===== src/rtl/id_ex_stage_pkg.sv =====
// Shared definitions for the ID/EX stage: datapath width, register-address
// width, ALU function codes and the forward-select encoding.
// The datapath width comes from the `WORD_SIZE macro (default 16).
`ifndef WORD_SIZE
`define WORD_SIZE 16
`endif

package id_ex_stage_pkg;

    localparam int WORD_SIZE = `WORD_SIZE;
    localparam int REG_AW    = 2;

    // ALU function codes; the ALU itself performs the LHI <<8
    localparam logic [3:0] FUNC_ADD = 4'b0000;
    localparam logic [3:0] FUNC_SUB = 4'b0001;
    localparam logic [3:0] FUNC_AND = 4'b0010;
    localparam logic [3:0] FUNC_OR  = 4'b0011;
    localparam logic [3:0] FUNC_XOR = 4'b0100;
    localparam logic [3:0] FUNC_SLL = 4'b0101;
    localparam logic [3:0] FUNC_SRL = 4'b0110;
    localparam logic [3:0] FUNC_SRA = 4'b0111;
    localparam logic [3:0] FUNC_SLT = 4'b1000;
    localparam logic [3:0] FUNC_MOV = 4'b1001;
    localparam logic [3:0] FUNC_LHI = 4'b1010;

    // Which source an operand was taken from
    typedef enum logic [1:0] {
        FWD_REG = 2'd0,
        FWD_MW  = 2'd1,
        FWD_EXM = 2'd2
    } fwd_sel_e;

endpackage


===== src/rtl/id_ex_stage_fwd_mux.sv =====
// Per-operand forwarding mux: picks the youngest matching producer
// (EX/MEM over MEM/WB) or falls back to the stored register value.
module fwd_mux
    import id_ex_stage_pkg::*;
(
    input  logic [REG_AW-1:0]    rs,
    input  logic [WORD_SIZE-1:0] reg_val,
    input  logic                 exm_valid,
    input  logic                 exm_reg_write,
    input  logic [REG_AW-1:0]    exm_rd,
    input  logic [WORD_SIZE-1:0] exm_result,
    input  logic                 mw_valid,
    input  logic                 mw_reg_write,
    input  logic [REG_AW-1:0]    mw_rd,
    input  logic [WORD_SIZE-1:0] mw_result,
    output logic [WORD_SIZE-1:0] operand,
    output fwd_sel_e             sel
);

    // Select the newest in-flight value for rs; EX/MEM is younger than MEM/WB
    always_comb begin
        sel     = FWD_REG;
        operand = reg_val;
        if (exm_valid && exm_reg_write && (exm_rd == rs)) begin
            sel     = FWD_EXM;
            operand = exm_result;
        end else if (mw_valid && mw_reg_write && (mw_rd == rs)) begin
            sel     = FWD_MW;
            operand = mw_result;
        end
    end

endmodule


===== src/rtl/id_ex_stage.sv =====
// ID/EX pipeline register feeding the ALU, with RAW forwarding from the
// EX/MEM and MEM/WB slots. Forwarding is built only when ID_EX_FWD_EN is
// defined; otherwise operands come straight from the stored register values.
//
// Control semantics, evaluated at each rising clk edge:
//   flush         -> slot becomes a bubble (all fields 0), wins over stall
//   stall         -> slot holds; stored operand values refresh with the
//                    currently forwarded values so a retiring producer is kept
//   neither       -> slot loads from decode
// reset is asynchronous and overrides both.
module id_ex_stage
    import id_ex_stage_pkg::*;
(
    input  logic                 clk,
    input  logic                 reset,
    input  logic                 stall,
    input  logic                 flush,
    input  logic                 id_valid,
    input  logic [REG_AW-1:0]    id_rs1,
    input  logic [REG_AW-1:0]    id_rs2,
    input  logic [WORD_SIZE-1:0] id_rs1_val,
    input  logic [WORD_SIZE-1:0] id_rs2_val,
    input  logic [WORD_SIZE-1:0] id_imm,
    input  logic                 id_use_imm,
    input  logic [3:0]           id_func,
    input  logic [REG_AW-1:0]    id_rd,
    input  logic                 id_reg_write,
    input  logic                 exm_valid,
    input  logic                 exm_reg_write,
    input  logic [REG_AW-1:0]    exm_rd,
    input  logic [WORD_SIZE-1:0] exm_result,
    input  logic                 mw_valid,
    input  logic                 mw_reg_write,
    input  logic [REG_AW-1:0]    mw_rd,
    input  logic [WORD_SIZE-1:0] mw_result,
    output logic [WORD_SIZE-1:0] alu_a,
    output logic [WORD_SIZE-1:0] alu_b,
    output logic [3:0]           alu_func,
    output logic                 ex_valid,
    output logic [REG_AW-1:0]    ex_rd,
    output logic                 ex_reg_write
);

    logic                 valid_q, valid_d;
    logic                 reg_write_q, reg_write_d;
    logic [REG_AW-1:0]    rd_q, rd_d;
    logic [3:0]           func_q, func_d;
    logic [WORD_SIZE-1:0] imm_q, imm_d;
    logic                 use_imm_q, use_imm_d;
    logic [REG_AW-1:0]    rs1_q, rs1_d;
    logic [REG_AW-1:0]    rs2_q, rs2_d;
    logic [WORD_SIZE-1:0] rs1_val_q, rs1_val_d;
    logic [WORD_SIZE-1:0] rs2_val_q, rs2_val_d;

    logic [WORD_SIZE-1:0] op_a;
    logic [WORD_SIZE-1:0] op_b;

`ifdef ID_EX_FWD_EN
    fwd_sel_e sel_a;
    fwd_sel_e sel_b;

    fwd_mux u_fwd_a (
        .rs            (rs1_q),
        .reg_val       (rs1_val_q),
        .exm_valid     (exm_valid),
        .exm_reg_write (exm_reg_write),
        .exm_rd        (exm_rd),
        .exm_result    (exm_result),
        .mw_valid      (mw_valid),
        .mw_reg_write  (mw_reg_write),
        .mw_rd         (mw_rd),
        .mw_result     (mw_result),
        .operand       (op_a),
        .sel           (sel_a)
    );

    fwd_mux u_fwd_b (
        .rs            (rs2_q),
        .reg_val       (rs2_val_q),
        .exm_valid     (exm_valid),
        .exm_reg_write (exm_reg_write),
        .exm_rd        (exm_rd),
        .exm_result    (exm_result),
        .mw_valid      (mw_valid),
        .mw_reg_write  (mw_reg_write),
        .mw_rd         (mw_rd),
        .mw_result     (mw_result),
        .operand       (op_b),
        .sel           (sel_b)
    );

    // Select codes are a debug hook only
    logic unused_fwd_sel;
    assign unused_fwd_sel = ^{sel_a, sel_b};
`else
    // No forwarding: software spaces dependent instructions with NOPs
    assign op_a = rs1_val_q;
    assign op_b = rs2_val_q;

    logic unused_fwd_inputs;
    assign unused_fwd_inputs = ^{exm_valid, exm_reg_write, exm_rd, exm_result,
                                 mw_valid, mw_reg_write, mw_rd, mw_result,
                                 rs1_q, rs2_q};
`endif

    // Next slot contents: flush beats stall beats load
    always_comb begin
        valid_d     = valid_q;
        reg_write_d = reg_write_q;
        rd_d        = rd_q;
        func_d      = func_q;
        imm_d       = imm_q;
        use_imm_d   = use_imm_q;
        rs1_d       = rs1_q;
        rs2_d       = rs2_q;
        rs1_val_d   = rs1_val_q;
        rs2_val_d   = rs2_val_q;
        if (flush) begin
            valid_d     = 1'b0;
            reg_write_d = 1'b0;
            rd_d        = '0;
            func_d      = 4'b0000;
            imm_d       = '0;
            use_imm_d   = 1'b0;
            rs1_d       = '0;
            rs2_d       = '0;
            rs1_val_d   = '0;
            rs2_val_d   = '0;
        end else if (stall) begin
`ifdef ID_EX_FWD_EN
            rs1_val_d = op_a;
            rs2_val_d = op_b;
`endif
        end else begin
            valid_d     = id_valid;
            reg_write_d = id_reg_write & id_valid;
            rd_d        = id_rd;
            func_d      = id_func;
            imm_d       = id_imm;
            use_imm_d   = id_use_imm;
            rs1_d       = id_rs1;
            rs2_d       = id_rs2;
            rs1_val_d   = id_rs1_val;
            rs2_val_d   = id_rs2_val;
        end
    end

    // Slot register with asynchronous clear
    always_ff @(posedge clk or posedge reset) begin
        if (reset) begin
            valid_q     <= 1'b0;
            reg_write_q <= 1'b0;
            rd_q        <= '0;
            func_q      <= 4'b0000;
            imm_q       <= '0;
            use_imm_q   <= 1'b0;
            rs1_q       <= '0;
            rs2_q       <= '0;
            rs1_val_q   <= '0;
            rs2_val_q   <= '0;
        end else begin
            valid_q     <= valid_d;
            reg_write_q <= reg_write_d;
            rd_q        <= rd_d;
            func_q      <= func_d;
            imm_q       <= imm_d;
            use_imm_q   <= use_imm_d;
            rs1_q       <= rs1_d;
            rs2_q       <= rs2_d;
            rs1_val_q   <= rs1_val_d;
            rs2_val_q   <= rs2_val_d;
        end
    end

    assign alu_a        = op_a;
    assign alu_b        = use_imm_q ? imm_q : op_b;
    assign alu_func     = func_q;
    assign ex_valid     = valid_q;
    assign ex_rd        = rd_q;
    assign ex_reg_write = reg_write_q & valid_q;

endmodule


===== config.mk =====
export PLATFORM = ihp-sg13g2
export DESIGN_NAME = id_ex_stage
export DESIGN_NICKNAME = d
export VERILOG_FILES = /design/src/rtl/id_ex_stage_pkg.sv /design/src/rtl/id_ex_stage_fwd_mux.sv /design/src/rtl/id_ex_stage.sv
export SDC_FILE = /design/constraint.sdc
export NUM_CORES = 1
export LEC_CHECK = 0
export ABC_CLOCK_PERIOD_IN_PS = 1300
export BUFFER_PORTS_ARGS = -buffer_cell sg13g2_buf_2
export CAP_MARGIN = 30
export CORE_ASPECT_RATIO = 1.1
export CORE_MARGIN = 18
export CORE_UTILIZATION = 43
export CTS_BUF_LIST = sg13g2_buf_4 sg13g2_buf_8 sg13g2_buf_16
export DETAILED_ROUTE_END_ITERATION = 10
export GPL_ROUTABILITY_DRIVEN = 0
export GPL_TIMING_DRIVEN = 0
export PLACE_DENSITY = 0.78
export SETUP_SLACK_MARGIN = 0.3
export SYNTH_ARGS = -nofsm -noshare
export SYNTH_HDL_FRONTEND = slang
export SYNTH_SLANG_ARGS = --single-unit
export TNS_END_PERCENT = 5

===== constraint.sdc =====
create_clock -name clk -period 1.3 [get_ports clk]
set_input_delay 0.13 -clock clk [delete_from_list [all_inputs] [get_ports clk]]
set_output_delay 0.13 -clock clk [all_outputs]
set_load 0.02 [all_outputs]

# Word level (Yosys, flattened, before mapping)
# Cells that the tools add are included.
# word_totals
input_bits	105
out_inout_bits	40
regBits	57
word_cells	28
# op_classes
eq_ne	1
n_bitwise	2
n_mux	17
# op_table
op	n
$mux W16	7
$mux W4	2
$mux W1	6
$mux W2	2
$and A1 B1 Y1	2
$ne A2 B1 Y1 const B	1

# Logic depth before layout (Yosys ltp)
# Gate-level depths: netlist of run 1.
# logic_depth
depth_word	3
mapped_depth	4
mapped_depth_nobuf	2

# Worst setup path after synthesis of run 1
# OpenSTA, ideal clock, no wires.
# synth_timing
kind	register to output
from	reg use_imm_q
to	out alu_b[10]
n_path_buf	2
required_time_ns	1.170
slack_ns	0.627
arrival_ns	0.543
path_stages_with_launch	4
path_cell_list	dfrbpq_1 > buf_8 > buf_8 > mux2_1
# synth_via
elab_chain_len	1
# synth_rtl
element	line_no	text
from (decl)	id_ex_stage.sv:49	logic use_imm_q, use_imm_d;
from (signal assigned)	id_ex_stage.sv:167	use_imm_q <= use_imm_d;
$mux W16	id_ex_stage.sv:176	assign alu_b = use_imm_q ? imm_q : op_b;
to (decl)	id_ex_stage.sv:37	output logic [WORD_SIZE-1:0] alu_b,
# No other way between the ends.

# Worst setup path after layout of run 1
# layout_timing
from	reg use_imm_q
to	out alu_b[11]
# Same word-level chain as after synthesis.

==> results.cfg, run 1 <==
[final_layout]
stdcell_count = 487
n_antenna_cell = 0
area_growth_pct = 66.35
stdcell_area_sq_um = 8188
fillCellCount = 463
fin_nets = 587
drive_above_1_share_pct = 29.36

[timing]
slew_headroom_pct = 86.97
slew_viol_final = 0
finalCritPeriodShare_pct = 95.92
finalCriticalPeriod_ns = 1.247
layout_setup_ws_ns = 0.05307
setup_viol = 0
clock_skew_ns = 0
hold_viol_final = 0
rsz0062_at_grt = true
fmax_mhz = 802.0
tightest_slew_ns = 0.3268
fanout_violations = 1

[min_path]
hold_class = in -> async

[global_route]
grt_pass1_vias = 2784
grt_max_degree = 17
grt.total_usage_pct = 9.127
antenna_found_initial = 0
grt_overflow = 0
grt_pass1_wl_um = 20040

[route]
drtAntennaViolNets = 0
drt_wl_total_um = 13300
dr.pass1.iters = 4
vias = 2642
wl_per_cell_um = 27.32
drt_iter0_drc = 158
drc = 0
viasPerCell = 5.425

[floorplanning]
dieArea_sq_um = 20460
io_pins = 145
die_h_um = 148.2
taps = 0
core_area_sq_um = 11150
num_rows = 29
initial_utilization_pct = 44.13
die-width_um = 138.0

[synth]
synth_warnings = 1
synth_top_cell_area_share_pct = 56.73
ys_top_cells_by_count = dfrbpq_1, nand2_1, nand2b_1
synth_seq_cells = 57
syn-mean-instance-area_sq_um = 18.51
synth.distinct_cells = 14
synth_cells = 266
syn_area_sq_um = 4922
synthFlopType = dfrbpq_1
synth.area.top_cells = dfrbpq_1, nand2b_1, a21oi_1
synth.net_count = 371
ys_seq_area_share_pct = 56.73
synth_top_area_cell = dfrbpq_1

[worst_setup_path]
critPathCaptureType = output port
cp_max_fo = 8
worst-endpoint-arrival_ns = 1.12
cp.required_ns = 1.17
worst_setup_path_start_kind = flop
crit_type = reg -> out

[clocking]
clk_pin_slew_ns = 0.03
cts_root_buf = buf_4
cts_buffer_depth = 2
cts_htree_levels = 4
cts_tree = done
clock-sinks = 57
numCtsBuffers = 17
worstSkewPairLatency_ns = 0.45

[power_and_ir_drop]
p_int_w = 0.004722
power.leakage_nw = 280.6
sw_frac_of_total_pct = 16.57
power_per_cell_area_nw_per_um2 = 691.3
power_frac_seq_pct = 44.2
p_sw_w = 0.0009383
clockPowerShare_pct = 45.3
p_comb_share_pct = 10.5
peakVddDrop_uv = 6043

[placement]
hpwl_um = 9066
dpl_worst_slack_ns = 0.1617
place_inst = 392
placed_cell_area_sq_um = 6017
numPortBuffers = 98

[job]
max_cap_violations = 0

[outcome]
status = complete, but fails checks
failed_checks = fanout limit
==> layout by cell type, fill, tap and decap left out, types with 2 or more instances in the layout <==
master         count
inv_1              7
buf_8             18
buf_4              2
a21oi_2            3
buf_2             96
buf_16            20
buf_1             28
dfrbpq_1          54
dfrbpq_2           3
nand2b_1          56
dlygate4sd3_1     70
mux2_1            16
nand2_1           57
a21oi_1           54
==> power by group through the flow <==
stage	clock [W]	combinational, W	sequential, W
2_1_floorplan	0	0.000214	0.00254
3_3_place_gp	0	0.000382	0.00252
3_5_place_dp	0	0.000413	0.00252
4_1_cts	0.00260	0.000559	0.00250
5_1_grt	0.00268	0.000634	0.00251
6_report	0.00257	0.000592	0.00250
==> final cells by class <==
type / instances / area, sq um / area share [%]
multi-input combinational: 188 / 1767 / 21.58
buffer: 20 / 379.2 / 4.631
sequential: 57 / 2798 / 34.17
clock inverter: 7 / 38.10 / 0.4653
clock buffer: 17 / 740.3 / 9.041
inverter: 1 / 7.258 / 0.08863
timing repair buffer: 197 / 2459 / 30.02
==> cell families (layout without fill, tap and decap cells) <==
family                 Yosys count  in the layout  share of synthesized area, %
and+or+nand+nor                115            115                         19.17
DFF                             57             57                         56.73
buffers and inverters           21            242                         7.372
muxes                           16             16                         5.898
AOI/OAI and AO/OA               57             57                         10.84
==> timing repair <==
action / in CTS / in global routing
hold buffers: 70 / 0
setup buffers: 1 / 0
setup endpoints to repair: 16 / 18
hold endpoints to repair: 57 / 0
gates resized for setup: 7 / 14
pin swaps: 0 / 1
==> stage by stage <==
step	total power [W]	setup TNS [ns]	hold WS (ns)	util (%)
floorplan	0.002752	0	0.2406	-
detailed placement	0.002937	0	0.2796	53.94
global route	0.005826	-0.06321	0.04310	73.41
finish	0.005661	0	0.05438	73.41
CTS	0.005661	0	0.04125	72.04
global placement	0.002904	0	0.2787	52.11
==> state kept, by name, summed over array words and instances (netlist names) <==
name / flops
alu_a: 16
imm_q: 16
op_b: 16
alu_func: 4
ex_rd: 2
ex_valid: 1
reg_write_q: 1
use_imm_q: 1
==> worst max-delay path, cell delays in order (launching register included) <==
cell      delay [ns]
dfrbpq_2        0.19
buf_8           0.08
buf_16          0.07
buf_16          0.07
mux2_1          0.16
buf_2           0.10
==> path summary, 6_finish.rpt <==
kind	startpoint	slack, ns	cells past startpoint	to
max	use_imm_q$_DFFE_PP0P_	0.05	5	alu_b[11]
min	reset	0.05	3	op_b[9]$_DFFE_PP0P_
max reg2reg	alu_func[3]$_DFFE_PP0P_	0.46	3	alu_func[3]$_DFFE_PP0P_
min reg2reg	alu_a[5]$_DFFE_PP0P_	0.29	2	alu_a[5]$_DFFE_PP0P_
max in group asynchronous	reset	0.65	5	op_b[7]$_DFFE_PP0P_
min in group clk	stall	0.09	5	reg_write_q$_DFFE_PP0P_
==> routing by layer <==
| metal | up-vias | wire length [um] | GRT usage, % |
|---|---|---|---|
| Metal1 | 1360 | - | - |
| Metal2 | 1227 | 7936 | 26.79 |
| Metal3 | 53 | 5019 | 11.81 |
| Metal4 | 2 | 330 | 0.06982 |
| Metal5 | - | 18 | 0 |
Power figures use the tool's default switching activity.
==> inputs of run 2 (changes only) <==
--- a/config.mk
+++ b/config.mk
@@ -15,7 +15,7 @@
 export DETAILED_ROUTE_END_ITERATION = 10
 export GPL_ROUTABILITY_DRIVEN = 0
 export GPL_TIMING_DRIVEN = 0
-export PLACE_DENSITY = 0.78
+export PLACE_DENSITY = 0.85
 export SETUP_SLACK_MARGIN = 0.3
 export SYNTH_ARGS = -nofsm -noshare
 export SYNTH_HDL_FRONTEND = slang
==> run 2 against run 1 <==
  * The run still ends with fanout limit unresolved
  * Critical path depth is the same
  * Clock-buffer cell count unchanged
  * Final cell count up 2.1%
  * First-iteration DRC count increased by 19%
  * Clock skew stayed put
  * Total power increased by 0.87%
  * Clock power hardly changed
  * Sequential cell count is the same
  * Final area increased by 2.7%
  * Wire length grew 5.1%
  * Non-clock buffer count rose by 10
  * Sequential power about the same
==> results.cfg, run 2 (synthesized netlist as in run 1, its figures left out) <==
[outcome]
status = complete, but fails checks
failed_checks = fanout limit

[route]
drc = 0
drtAntennaViolNets = 0
vias = 2738
drt_wl_total_um = 13990
viasPerCell = 5.509
dr.pass1.iters = 4
drt_iter0_drc = 188
wl_per_cell_um = 28.14

[worst_setup_path]
crit_top_cell = buf_16
worst_setup_path_start_kind = flop
r2r_setup_slack_ns = 0.47
crit_type = reg -> out
r2r_cells = 3
r2r_end = alu_func[3]$_DFFE_PP0P_
path_cells = buf_8 > buf_16 > buf_16 > mux2_1 > buf_2
rr_startpoint = alu_func[3]$_DFFE_PP0P_
startpoint = use_imm_q$_DFFE_PP0P_
critPathCaptureType = output port
cp_max_fo = 8
cp.required_ns = 1.17
cpMaxStageDelayCell = dfrbpq_1
worst-endpoint-arrival_ns = 1.14
slowest_delay_ns = 0.19

[timing]
layout_setup_ws_ns = 0.02673
slew_headroom_pct = 87.07
rsz0062_at_grt = true
finalCritPeriodShare_pct = 97.94
setup_viol = 0
clock_skew_ns = 0
fanout_violations = 1
finalSetupTns_ns = 0
hold_viol_final = 0
tightest_slew_ns = 0.3242
slew_viol_final = 0
hold_ws_ns = 0.02674
fmax_mhz = 785.4
finalCriticalPeriod_ns = 1.273

[global_route]
grt_overflow = 0
grt_max_degree = 17
grt.total_usage_pct = 9.444
use_metal3_pct = 13.05
grt_pass1_wl_um = 20940
antenna_found_initial = 0
grt_util_metal4_pct = 0.1629
grt_pass1_vias = 2829
metal2_usage_pct = 26.48
grt-busiest-layer = Metal2

[floorplanning]
num_rows = 29
taps = 0
dieArea_sq_um = 20460
core_area_sq_um = 11150
initial_utilization_pct = 44.13
die_h_um = 148.2
die-width_um = 138.0
io_pins = 145

[clocking]
numCtsBuffers = 17
cts_root_buf = buf_4
cts_htree_levels = 4
worstSkewPairLatency_ns = 0.45
cts_buffer_depth = 2
clock-sinks = 57
clk_pin_slew_ns = 0.03
cts_tree = done

[placement]
dpl_worst_slack_ns = 0.03649
hpwl_um = 9097
numPortBuffers = 98
placed_cell_area_sq_um = 6017

[final_layout]
final_common_cell = buf_2
seq_area_sq_um = 2794
fin_nets = 597
area_growth_pct = 70.77
stdcell_area_sq_um = 8406
multiInputGateArea_sq_um = 1769
drive_above_1_share_pct = 28.77
n_antenna_cell = 0
fillCellCount = 451
final_cell_mix = buf_2, dlygate4sd3_1, nand2_1

[min_path]
hold_class = in -> async

[power_and_ir_drop]
peakVddDrop_uv = 9164
power.total_w = 0.005710
power_per_cell_area_nw_per_um2 = 679.3
power.leakage_nw = 269.4

[job]
max_cap_violations = 0
-- run 2: changes by cell type in the layout (fill, tap and decap cells not counted), sizes merged --
cell         before  now
dlygate4sd3      70   78
buf             164  166
-- run 2: timing repair --
item,4_1_cts,5_1_grt
hold endpoints to repair,57,0
endpoints found under the setup margin,16,18
setup buffers,2,0
resized for setup,7,17
hold buffers,78,0
-- run 2: layer usage --
layer / routed length, um / vias to the layer above / part of all wire (%)
Metal5: 0 / - / 0
Metal4: 363 / 0 / 2.6
Metal3: 5416 / 60 / 39
Metal2: 8205 / 1304 / 59
Metal1: - / 1374 / -
-- run 2: report_power, final --
group	internal, W	switching [W]
Sequential	0.00247	0.0000304
Clock	0.00189	0.000687
Combinational	0.000383	0.000246
Total	0.00475	0.000963
-- run 2: worst max-delay path by stage --
stage	endpoint	slack (ns)
global placement	ex_rd[1]$_DFFE_PP0P_	0.21
global route	alu_b[12]	-0.02
floorplan	alu_a[0]$_DFFE_PP0P_	0.47
finish	alu_b[12]	0.03
detailed placement	imm_q[2]$_DFFE_PP0P_	0.04
CTS	alu_b[9]	0.03
-- run 2: worst max-delay path, delay by kind of cell, from the launching register on --
kind	cells	cell delay, ns
DFF	1	0.19
buffers and inverters	4	0.33
muxes	1	0.17
-- run 2: per-stage QoR --
stage               instances  util, %
floorplan                 266        -
global placement          364    52.11
detailed placement        392    53.94
CTS                       496    73.42
global route              497    75.36
finish                    497    75.36
-- run 2: layout make-up --
class / instances / area share, %
Buffer: 20 / 4.511
Multi-Input combinational cell: 188 / 21.04
Inverter: 1 / 0.08634
Timing Repair Buffer: 207 / 31.86
Sequential cell: 57 / 33.24
Clock buffer: 17 / 8.806
Clock inverter: 7 / 0.4533
==> inputs of run 3 (changes only) <==
--- a/config.mk
+++ b/config.mk
@@ -5,12 +5,13 @@
 export SDC_FILE = /design/constraint.sdc
 export NUM_CORES = 1
 export LEC_CHECK = 0
+export ABC_AREA = 1
 export ABC_CLOCK_PERIOD_IN_PS = 1300
 export BUFFER_PORTS_ARGS = -buffer_cell sg13g2_buf_2
 export CAP_MARGIN = 30
 export CORE_ASPECT_RATIO = 1.1
 export CORE_MARGIN = 18
-export CORE_UTILIZATION = 43
+export CORE_UTILIZATION = 42
 export CTS_BUF_LIST = sg13g2_buf_4 sg13g2_buf_8 sg13g2_buf_16
 export DETAILED_ROUTE_END_ITERATION = 10
 export GPL_ROUTABILITY_DRIVEN = 0
==> run 3 against run 2 <==
  * The flow still finishes with violations (fanout limit)
  * Clock-buffer cell count stayed put
  * Die area is 3.6% lower
  * Critical path depth stayed put
  * Clock skew stayed put
  * Global-route usage is 0.42 points lower
  * Critical path type unchanged
  * Largest power group unchanged
==> results.cfg, run 3 <==
[outcome]
status = complete, but fails checks
failed_checks = fanout limit

[timing]
slew_viol_final = 0
setup_viol = 0
slew_headroom_pct = 87.27
rsz0062_at_grt = true
hold_viol_final = 0
fanout_violations = 1
finalCriticalPeriod_ns = 1.208
tightest_slew_ns = 0.3192
fmax_mhz = 827.5
finalCritPeriodShare_pct = 92.96
clock_skew_ns = 0
finalSetupTns_ns = 0

[job]
max_cap_violations = 0

[power_and_ir_drop]
power.leakage_nw = 255.9
power.total_w = 0.005604
power_per_cell_area_nw_per_um2 = 724.4
peakVddDrop_uv = 9654

[route]
wl_per_cell_um = 25.03
drt_wl_total_um = 12490
drt_iter0_drc = 164
dr.pass1.iters = 6
vias = 2557
viasPerCell = 5.124
drc = 0
drtAntennaViolNets = 0

[floorplanning]
initial_utilization_pct = 43.72
num_rows = 28
dieArea_sq_um = 19710
core_area_sq_um = 10470
die_h_um = 145.5
die-width_um = 135.5
taps = 0
io_pins = 145

[synth]
yosysMostFrequentCell = nand2_1
synth.distinct_cells = 11
ys_top_cells_by_count = nand2_1, o21ai_1, inv_1
synth_top_area_cell = dfrbpq_1
synth_warnings = 1
synth_seq_cells = 57
synth_cells = 282
synthFlopType = dfrbpq_1
syn_area_sq_um = 4576
synth_top_cell_area_share_pct = 61.02
ys_seq_area_share_pct = 61.02
synth.area.top_cells = dfrbpq_1, o21ai_1, nand2_1
syn-mean-instance-area_sq_um = 16.23
synth.net_count = 387

[clocking]
worstSkewPairLatency_ns = 0.44
cts_buffer_depth = 2
cts_htree_levels = 4
clk_pin_slew_ns = 0.03
clock-sinks = 57
cts_tree = done
numCtsBuffers = 17
cts_root_buf = buf_4

[global_route]
grt_pass1_vias = 2815
grt_max_degree = 17
grt_pass1_wl_um = 19390
antenna_found_initial = 0
grt_overflow = 0
grt.total_usage_pct = 9.019

[worst_setup_path]
worst-endpoint-arrival_ns = 1.08
cp.required_ns = 1.17
crit_type = reg -> out
cpMaxStageDelayCell = dfrbpq_2
path_cells = buf_8 > buf_8 > buf_16 > o21ai_1 > buf_2
slowest_delay_ns = 0.18
critPathBufInv = 4
cp_max_fo = 8
crit_top_cell = buf_8
critPathCaptureType = output port
worst_setup_path_start_kind = flop
cpLargestDelayFamily = buffers and inverters

[final_layout]
fillCellCount = 445
final_cell_mix = buf_2, o21ai_1, nand2_1
area_growth_pct = 69.07
n_antenna_cell = 0
final_common_cell = buf_2
fin_nets = 599
drive_above_1_share_pct = 28.26

[placement]
numPortBuffers = 100
hpwl_um = 8163

[min_path]
hold_class = in -> async
run 3: changes by cell type after synthesis, sizes merged:
| cell | delta |
|---|---|
| a21oi | -57 |
| and2 | -1 |
| buf | -4 |
| inv | +58 |
| mux2 | -16 |
| nand2 | +18 |
| nand2b | -56 |
| nand3 | +2 |
| nand3b | -1 |
| nor2 | +1 |
| o21ai | +72 |
run 3: power breakdown:
group | switching, W | internal (W)
Sequential | 0.0000273 | 0.00248
Combinational | 0.000240 | 0.000285
Clock | 0.000680 | 0.00189
run 3: stage by stage:
step / area, sq um / setup WS (ns) / utilization (%) / hold WS, ns / cells
floorplan: 4578 / 0.4709 / - / 0.2294 / 282
global placement: 5485 / 0.2139 / 52.41 / 0.2857 / 382
detailed placement: 5666 / 0.09194 / 54.14 / 0.2887 / 407
CTS: 7731 / 0.07031 / 73.87 / 0.01404 / 499
global route: 7737 / 0.01711 / 73.93 / 0.01771 / 499
finish: 7737 / 0.09158 / 73.93 / 0.03148 / 499
run 3: final timing paths:
path / to / depth (start not counted) / slack [ns] / from
worst max register to register: alu_a[15]$_DFFE_PP0P_ / 3 / 0.46 / alu_a[15]$_DFFE_PP0P_
worst max-delay path: alu_b[10] / 5 / 0.09 / use_imm_q$_DFFE_PP0P_
min in group clk: use_imm_q$_DFFE_PP0P_ / 5 / 0.04 / flush
worst min-delay path: op_b[14]$_DFFE_PP0P_ / 3 / 0.03 / reset
worst min register to register: alu_a[3]$_DFFE_PP0P_ / 2 / 0.30 / alu_a[3]$_DFFE_PP0P_
max in group asynchronous: imm_q[9]$_DFFE_PP0P_ / 5 / 0.70 / reset
run 3: worst min-delay path, delay by kind of cell:
family   cells  cell delay (ns)
buf+inv      3             0.22
run 3: cell type report:
cell class	count	area, sq um	area share, %
buffer	16	292.1	3.776
clock buffer	17	740.3	9.568
clock inverter	7	38.10	0.4925
inverter	59	323.0	4.174
multi-input combinational	150	1245	16.09
sequential	57	2794	36.12
timing repair buffer	193	2304	29.78
run 3: what timing repair did:
action / 4_1_cts / 5_1_grt
endpoints found under the setup margin: 16 / 49
hold endpoints to repair: 57 / 0
cloned: 0 / 0
setup buffers: 1 / 0
resized for setup: 21 / 2
pin swaps: 1 / 2
hold buffers: 67 / 0
run 3: kinds of logic after synthesis:
| group | share of synthesized area [%] |
|---|---|
| AOI/OAI and AO/OA | 14.27 |
| buffers and inverters | 12.09 |
| DFF | 61.02 |
| and+or+nand+nor | 12.61 |
run 3: per-layer routing:
| metal | track usage [%] | wire length, um |
|---|---|---|
| Metal5 | 0 | 0 |
| Metal4 | 0 | 310 |
| Metal3 | 12.87 | 4929 |
| Metal2 | 24.32 | 7250 |
